**config.mk**
```make
export PLATFORM = asap7
export DESIGN_NAME = rom_port_arbiter
export DESIGN_NICKNAME = d
export VERILOG_FILES = /design/src/rtl/rom_port_arbiter.sv
export SDC_FILE = /design/constraint.sdc
export NUM_CORES = 1
export LEC_CHECK = 0
export BUFFER_PORTS_ARGS = -buffer_cell BUFx3_ASAP7_75t_R
export CORE_ASPECT_RATIO = 2
export CORE_MARGIN = 0.75
export CORE_UTILIZATION = 31
export CORNER = BC
export DETAILED_ROUTE_END_ITERATION = 6
export PLACE_DENSITY = 0.57
export SKIP_LAST_GASP = 1
export SLEW_MARGIN = 20
export SYNTH_ARGS = -nofsm -noshare
export SYNTH_HDL_FRONTEND = slang
export SYNTH_SLANG_ARGS = --single-unit
export TNS_END_PERCENT = 30
```
**constraint.sdc**
```tcl
# times in ps, capacitances in fF
create_clock -name clk_i -period 340 [get_ports clk_i]
set_clock_uncertainty 15 [all_clocks]
set_input_delay 17 -clock clk_i [delete_from_list [all_inputs] [get_ports clk_i]]
set_output_delay 17 -clock clk_i [all_outputs]
set_load 1 [all_outputs]
```
**src/rtl/rom_port_arbiter.sv**
```systemverilog
// Two-port arbiter (instruction fetch, load unit) in front of the combinational boot ROM read port.
// Each port gets range-checked, registered 32-bit responses exactly one cycle after its grant.
module rom_port_arbiter #(
  parameter int               WIDTH      = 32,
  parameter logic [WIDTH-1:0] BASE       = 32'hBFC00000,
  parameter int               SIZE       = 4096,
  parameter int               STARVE_MAX = 3
) (
  input  logic             clk_i,
  input  logic             rst_n_i,
  input  logic             if_req_i,
  input  logic [WIDTH-1:0] if_addr_i,
  output logic             if_gnt_o,
  output logic             if_rvalid_o,
  output logic [WIDTH-1:0] if_rdata_o,
  output logic             if_err_o,
  input  logic             ld_req_i,
  input  logic [WIDTH-1:0] ld_addr_i,
  output logic             ld_gnt_o,
  output logic             ld_rvalid_o,
  output logic [WIDTH-1:0] ld_rdata_o,
  output logic             ld_err_o,
  output logic [WIDTH-1:0] rom_addr_o,
  input  logic [WIDTH-1:0] rom_data_i
);

  localparam int                SW    = $clog2(STARVE_MAX + 1);
  localparam logic [SW-1:0]     SMAX  = SW'(STARVE_MAX);
  localparam logic [WIDTH:0]    WIN_LO = {1'b0, BASE};
  localparam logic [WIDTH:0]    WIN_HI = {1'b0, BASE} + (WIDTH+1)'(SIZE - 1);

  // One extra bit keeps addr+3 from wrapping back into the window near the top of memory.
  function automatic logic in_range(input logic [WIDTH-1:0] addr);
    logic [WIDTH:0] ext;
    ext = {1'b0, addr};
    return (ext >= WIN_LO) && ((ext + (WIDTH+1)'(3)) <= WIN_HI);
  endfunction

  logic [SW-1:0]    starve_q, starve_d;
  logic             if_rvalid_q, if_rvalid_d;
  logic [WIDTH-1:0] if_rdata_q, if_rdata_d;
  logic             if_err_q, if_err_d;
  logic             ld_rvalid_q, ld_rvalid_d;
  logic [WIDTH-1:0] ld_rdata_q, ld_rdata_d;
  logic             ld_err_q, ld_err_d;

  logic             if_prio;
  logic             gnt_any;
  logic             gnt_ok;
  logic [WIDTH-1:0] gnt_addr;
  logic [WIDTH-1:0] resp_data;

  always_comb begin
    if_prio   = (starve_q == SMAX);
    if_gnt_o  = rst_n_i & if_req_i & (if_prio | ~ld_req_i);
    ld_gnt_o  = rst_n_i & ld_req_i & ~(if_req_i & if_prio);
    gnt_any   = if_gnt_o | ld_gnt_o;
    gnt_addr  = if_gnt_o ? if_addr_i : ld_addr_i;
    gnt_ok    = in_range(gnt_addr);
    // Out-of-range or idle cycles park the ROM index at the window base.
    rom_addr_o = (gnt_any && gnt_ok) ? gnt_addr : BASE;
    resp_data  = gnt_ok ? rom_data_i : '0;

    if (!if_req_i || if_gnt_o) begin
      starve_d = '0;
    end else if (starve_q != SMAX) begin
      starve_d = starve_q + SW'(1);
    end else begin
      starve_d = starve_q;
    end

    if_rvalid_d = if_gnt_o;
    if_rdata_d  = if_gnt_o ? resp_data : if_rdata_q;
    if_err_d    = if_gnt_o ? ~gnt_ok   : if_err_q;
    ld_rvalid_d = ld_gnt_o;
    ld_rdata_d  = ld_gnt_o ? resp_data : ld_rdata_q;
    ld_err_d    = ld_gnt_o ? ~gnt_ok   : ld_err_q;
  end

  always_ff @(posedge clk_i or negedge rst_n_i) begin
    if (!rst_n_i) begin
      starve_q    <= '0;
      if_rvalid_q <= 1'b0;
      if_rdata_q  <= '0;
      if_err_q    <= 1'b0;
      ld_rvalid_q <= 1'b0;
      ld_rdata_q  <= '0;
      ld_err_q    <= 1'b0;
    end else begin
      starve_q    <= starve_d;
      if_rvalid_q <= if_rvalid_d;
      if_rdata_q  <= if_rdata_d;
      if_err_q    <= if_err_d;
      ld_rvalid_q <= ld_rvalid_d;
      ld_rdata_q  <= ld_rdata_d;
      ld_err_q    <= ld_err_d;
    end
  end

  assign if_rvalid_o = if_rvalid_q;
  assign if_rdata_o  = if_rdata_q;
  assign if_err_o    = if_err_q;
  assign ld_rvalid_o = ld_rvalid_q;
  assign ld_rdata_o  = ld_rdata_q;
  assign ld_err_o    = ld_err_q;

endmodule

```
==> results of run 1 <==
==> worst min-delay path, cell delays in order <==
cell and delay (ps):
BUFx2 11, BUFx3 12, AND3x1 11, AO32x1 18
==> Yosys cell counts (all sizes together) <==
cell type  count  share of area
AND2          43          0.052
AND3          93           0.13
AND4          18          0.025
AND5           7          0.014
AO21          36          0.043
AO221          1         0.0020
AO32          75           0.12
AOI21          5         0.0080
AOI211         2         0.0048
AOI22          3         0.0060
BUF           69          0.081
DFFASRHQN     70           0.36
INV           75          0.045
NAND2          6         0.0080
NAND3          3         0.0084
NOR2           6         0.0072
NOR3           1         0.0022
OA21          10          0.014
OA211          8          0.013
OA22           3         0.0060
OAI21          2         0.0032
OR2            6         0.0072
OR3            4         0.0048
OR4            2         0.0028
TIEHI          1        0.00060
TIELO          1        0.00060
XNOR2          7          0.016
XOR2           6          0.014
==> stage by stage <==
stage	utilization	setup TNS [ps]	setup slack [ps]
2_1_floorplan	-	-86.6	-6.34
3_3_place_gp	0.417	-868	-17.6
3_5_place_dp	0.417	-988	-18.7
4_1_cts	0.454	-1860	-46.5
5_1_grt	0.458	-3120	-56.5
6_report	0.458	-2433	-47.1
==> path summary, 6_finish.rpt <==
path	to	slack (ps)	cells past startpoint
min reg2reg	if_err_o	24	1
min	if_rdata_o[19]	2	4
max in group asynchronous	if_rdata_o[27]	256	4
max reg2reg	ld_rdata_o[21]	-42	15
min in group asynchronous	ld_rdata_o[24]	3	4
max	rom_addr_o[11]	-47	13
==> flip-flops by register name, summed over array words and instances, names as in the netlist <==
name	count
ld_err_o	1
if_rdata_o	32
ld_rdata_o	32
starve_q	2
if_err_o	1
ld_rvalid_o	1
if_rvalid_o	1
==> area by class of cell <==
type                            count  area, sq um  share of cell area
Clock buffer                       14         2.36              0.0220
Inverter                           75         3.32              0.0310
Multi-Input combinational cell    347         37.4               0.348
Sequential cell                    70         26.5               0.247
Tap cell                          160         4.67              0.0434
Tie cell                           90         3.94              0.0367
Timing Repair Buffer              325         29.1               0.271
==> logic make-up after synthesis <==
| logic type | after synthesis |
|---|---|
| other cells | 2 |
| buf+inv | 144 |
| flops | 70 |
| xor+xnor | 13 |
| simple gates | 189 |
| compound gates | 145 |
==> timing repair <==
action,CTS,global route
hold buffers,67,3
gates resized for setup,11,8
endpoints found under the hold margin,136,7
setup endpoints to repair,78,78
gates cloned,5,1
pin swaps,15,7
setup buffers,4,3
==> routing by layer <==
layer / vias up / routed length, um / track usage
M1: 2634 / - / -
M2: 3817 / 704 / 0.167
M7: - / 0 / 0
M4: 107 / 155 / 0.0223
M3: 403 / 1390 / 0.245
M5: 0 / 102 / 0.0347
M6: 0 / 0 / 0
==> report_power, final <==
part | total [uW] | switching, uW | internal (uW)
Clock | 290 | 111 | 179
Sequential | 222 | 5.92 | 216
Combinational | 265 | 124 | 141
==> impl_metrics.env, run 1 <==
export IMPL_status="complete, but fails checks"
export IMPL_violations="setup timing"
export IMPL_r2r_start="starve_q[0]"
export IMPL_die_h_um=23.2
export IMPL_worstPathRequired_ps=308
export IMPL_maxCapViolations=0
export IMPL_grt_max_degree=66
export IMPL_finalInstanceArea_sq_um=107
export IMPL_synth_fa_ha_area_frac=0
export IMPL_final_cell_mix="BUFx3, AND3x1, TIEHIx1, INVx1, BUFx2"
export IMPL_endpoint_kind="output port"
export IMPL_first_iter_violations=134
export IMPL_nNetsFinal=1018
export IMPL_portBuffers=181
export IMPL_drive_gt1_frac=0.488
export IMPL_wirelength_um=2350
export IMPL_synth_xor_area_frac=0.0291
export IMPL_timing_hold_ws_ps=1.51
export IMPL_synth_cell_type_count=43
export IMPL_track_usage=0.0983
export IMPL_nFillCells=1303
export IMPL_fin_crit_sh=1.14
export IMPL_ys_ff_latch=70
export IMPL_ios=202
export IMPL_hpwl_um=1730
export IMPL_crit_chain="OAI21x1 > BUFx3 > NAND2x2 > BUFx12f > AO21x1 > OA211x2 > OA211x2 > XOR2x1 > AND4x2 > NAND3x2 > BUFx6f > AND3x4 > BUFx3"
export IMPL_synth_warning_count=1
export IMPL_grt_pass1_vias=6678
export IMPL_synth_comb_area_leader="simple AND/OR/NAND/NOR gates"
export IMPL_worstPathArrival_ps=355
export IMPL_cts_buffers_inserted=9
export IMPL_report_power_total_uw=777
export IMPL_htreeDepth=3
export IMPL_setup_viol=77
export IMPL_synthSimpleGateAreaFrac=0.259
export IMPL_crit_family="compound AO/OA/AOI/OAI gates"
export IMPL_drc=0
export IMPL_start_util=0.312
export IMPL_vdd_ir_drop_max_mv=4.13
export IMPL_grt_pass1_wl_um=3490
export IMPL_clock_path_buffers=2
export IMPL_cpPeakStageDelay_ps=45
export IMPL_max_freq_ghz=2.58
export IMPL_ant_nets=0
export IMPL_hold_class="in -> reg"
export IMPL_wl_per_cell_um=2.17
export IMPL_die_w_um=12.4
export IMPL_placedCellCount=984
export IMPL_syn_area_per_cell_sq_um=0.130
export IMPL_routabilityCongestion=0.545
export IMPL_cts_tree="done"
export IMPL_cts_reportedPaths_clkPinSlew_ps=11
export IMPL_placedInstanceArea_sq_um=97.7
export IMPL_core_sq_um=234
export IMPL_syn_inst=563
export IMPL_area_growth_pct=46.9
export IMPL_worstMarginPinSlew_ps=135
export IMPL_stdcell_count=1081
export IMPL_finalMaxSlewViolations=0
export IMPL_dieArea_sq_um=287
export IMPL_fin_crit_ps=387
export IMPL_power_density_mw_per_mm2=7230
export IMPL_startpoint_type="flip-flop"
export IMPL_fin_ws_ps=-47.1
export IMPL_grt_ovfl_total=0
export IMPL_cts_sinks=70
export IMPL_diodes=0
export IMPL_rsz0062_at_grt="true"
export IMPL_slowest_stage="DFFASRHQNx1"
export IMPL_clockRootBuffer="BUFx8"
export IMPL_synth_compound_area_share=0.221
export IMPL_leakagePower_uw=0.0648
export IMPL_final_common_cell="BUFx3"
export IMPL_crit_buf_inv=4
export IMPL_synth_cell_area_sq_um=73.1
export IMPL_worstSetupPathType="reg -> out"
export IMPL_hp_start="rom_data_i[19]"
export IMPL_hold_viol_final=0
export IMPL_vias_per_cell=6.44
export IMPL_path_max_fanout=29
export IMPL_synth_seq_area_share=0.363
export IMPL_firstDrtPassIters=4
export IMPL_clock_latency_ps=41
export IMPL_relSlewSlack=0.579
export IMPL_rows=80
export IMPL_vias=6961
export IMPL_crit_start="starve_q[0]"
No activity file was read; power rests on OpenSTA's default activity.
==> run 2: changes to the inputs <==
BUFFER_PORTS_ARGS = default   (was -buffer_cell BUFx3_ASAP7_75t_R)
DONT_BUFFER_PORTS = 1   (was default)
PLACE_DENSITY = 0.49   (was 0.57)
==> run 2 against run 1 <==
Clock power is 4% higher. Count of clock-buffer cells in the layout is 2 lower. The run still ends with setup timing unresolved. Die area did not move. Largest cell class unchanged. Non-clock buffer count is 160 lower. Register-to-register slack improved by 2 ps. Flip-flop and latch count stayed put.
==> impl_metrics.env, run 2 (synthesis gave the netlist of run 1 again) <==
export IMPL_status="complete, but fails checks"
export IMPL_violations="setup timing"
export IMPL_routabilityCongestion=0.559
export IMPL_hpwl_um=1670
export IMPL_path_max_fanout=16
export IMPL_setup_viol=78
export IMPL_worstSetupPathType="reg -> out"
export IMPL_die_h_um=23.2
export IMPL_worstPathRequired_ps=308
export IMPL_firstDrtPassIters=4
export IMPL_crit_chain="OAI21x1 > BUFx6f > BUFx12f > BUFx12f > AND3x1 > OA22x2 > XNOR2x2 > AND3x1 > NOR2x1 > OR4x1 > NAND3x2 > BUFx12f > AND3x4"
export IMPL_wl_per_cell_um=2.47
export IMPL_drive_gt1_frac=0.377
export IMPL_wl_m3_um=1260
export IMPL_crit_family="simple AND/OR/NAND/NOR gates"
export IMPL_r2r_end="ld_rdata_o[21]"
export IMPL_track_usage=0.0939
export IMPL_maxCapViolations=0
export IMPL_fin_crit_sh=1.12
export IMPL_nFillCells=1206
export IMPL_route_m4_wl_um=256
export IMPL_start_util=0.312
export IMPL_power_density_mw_per_mm2=7740
export IMPL_vias_per_cell=6.92
export IMPL_first_iter_violations=138
export IMPL_ios=202
export IMPL_cts_buffers_inserted=9
export IMPL_nNetsFinal=858
export IMPL_hold_class="in -> reg"
export IMPL_die_w_um=12.4
export IMPL_wirelength_um=2280
export IMPL_core_sq_um=234
export IMPL_finalMaxSlewViolations=0
export IMPL_worstPathArrival_ps=350
export IMPL_regToRegSetupSlack_ps=-40
export IMPL_timing_hold_ws_ps=2.93
export IMPL_vias=6386
export IMPL_endpoint_kind="output port"
export IMPL_fin_ws_ps=-42.2
export IMPL_grt_pass1_vias=6115
export IMPL_portBuffers=0
export IMPL_clock_path_buffers=2
export IMPL_fin_crit_ps=382
export IMPL_startpoint_type="flip-flop"
export IMPL_cpMostUsedCell="BUFx12f"
export IMPL_clock_latency_ps=41
export IMPL_holdPathStages=4
export IMPL_crit_buf_inv=4
export IMPL_cts_tree="done"
export IMPL_dieArea_sq_um=287
export IMPL_hp_start="rom_data_i[12]"
export IMPL_vdd_ir_drop_max_mv=6.01
export IMPL_crit_start="starve_q[0]"
export IMPL_hold_viol_final=0
export IMPL_slowest_stage="DFFASRHQNx1"
export IMPL_final_cell_mix="BUFx2, AND3x1, TIEHIx1, INVx1, DFFASRHQNx1"
export IMPL_r2r_start="starve_q[0]"
export IMPL_reg2reg_depth=15
export IMPL_relSlewSlack=0.759
export IMPL_worstMarginPinSlew_ps=77.3
export IMPL_area_growth_pct=26.8
export IMPL_grt_pass1_wl_um=3300
export IMPL_grt_ovfl_total=0
export IMPL_finalInstanceArea_sq_um=92.8
export IMPL_max_freq_ghz=2.62
export IMPL_ant_nets=0
export IMPL_htreeDepth=3
export IMPL_drc=0
export IMPL_wl_m2_um=655
export IMPL_cts_reportedPaths_clkPinSlew_ps=12
export IMPL_grt_max_degree=74
export IMPL_rows=80
export IMPL_placedInstanceArea_sq_um=80.7
export IMPL_final_common_cell="BUFx2"
export IMPL_cpPeakStageDelay_ps=46
export IMPL_whs_endpoint="ld_rdata_o[12]"
export IMPL_clockRootBuffer="BUFx8"
export IMPL_rsz0062_at_grt="true"
export IMPL_leakagePower_uw=0.0504
export IMPL_cts_sinks=70
export IMPL_diodes=0
==> run 2: cell types whose count changed in the layout (fill, tap and decap cells not counted), sizes merged <==
cell	previous run	this run
INV	75	79
BUF	339	177
==> run 2: per-layer routing <==
metal / track usage / vias up / share of wire
M7: 0 / - / 0
M6: 0 / 0 / 0
M5: 0.0341 / 0 / 0.049
M4: 0.0358 / 112 / 0.11
M3: 0.216 / 508 / 0.55
M2: 0.168 / 3449 / 0.29
M1: - / 2317 / -
==> run 2: how the worst max path moves through the flow <==
stage,endpoint,depth (start not counted)
final,rom_addr_o[5],13
after global routing,rom_addr_o[5],13
after CTS,rom_addr_o[3],12
after detailed placement,rom_addr_o[3],12
after global placement,rom_addr_o[3],11
after floorplan,rom_addr_o[10],11
==> run 2: through the flow <==
| stage | utilization | setup WS, ps | cells | power [uW] | TNS (ps) |
|---|---|---|---|---|---|
| floorplan | - | -6.34 | 651 | 363 | -86.6 |
| global placement | 0.344 | -6.59 | 791 | 381 | -176 |
| detailed placement | 0.344 | -10.0 | 791 | 382 | -406 |
| CTS | 0.390 | -43.8 | 915 | 717 | -2463 |
| global route | 0.396 | -50.9 | 923 | 745 | -3014 |
| finish | 0.396 | -42.2 | 923 | 718 | -2504 |
==> run 2: power by group <==
group | internal [uW] | switching, uW | total [uW] | leakage [uW]
Sequential | 216 | 6.07 | 222 | 0.00720
Combinational | 92.1 | 103 | 195 | 0.0410
Clock | 178 | 122 | 301 | 0.00221
Total | 486 | 232 | 718 | 0.0504
==> run 2: what timing repair did <==
action                                 in CTS  in global routing
pin swaps                                   3                  9
resized for setup                           2                  3
endpoints found under the hold margin     137                 37
setup endpoints to repair                  70                 78
setup buffers                               5                  1
hold buffers                              102                  4
gates cloned                                1                  1
==> run 2: layout make-up <==
| type | count | area, sq um | share of cell area |
|---|---|---|---|
| clock inverter | 4 | 0.321 | 0.00346 |
| multi-input combinational | 347 | 37.3 | 0.402 |
| tie | 90 | 3.94 | 0.0424 |
| tap | 160 | 4.67 | 0.0503 |
| timing repair buffer | 165 | 14.5 | 0.156 |
| sequential | 70 | 26.5 | 0.286 |
| inverter | 75 | 3.32 | 0.0358 |
| clock buffer | 12 | 2.22 | 0.0239 |
==> run 2: tightest hold or removal path: stages <==
cell and delay (ps):
BUFx2 10, BUFx2 13, AND2x2 14, AO32x1 16
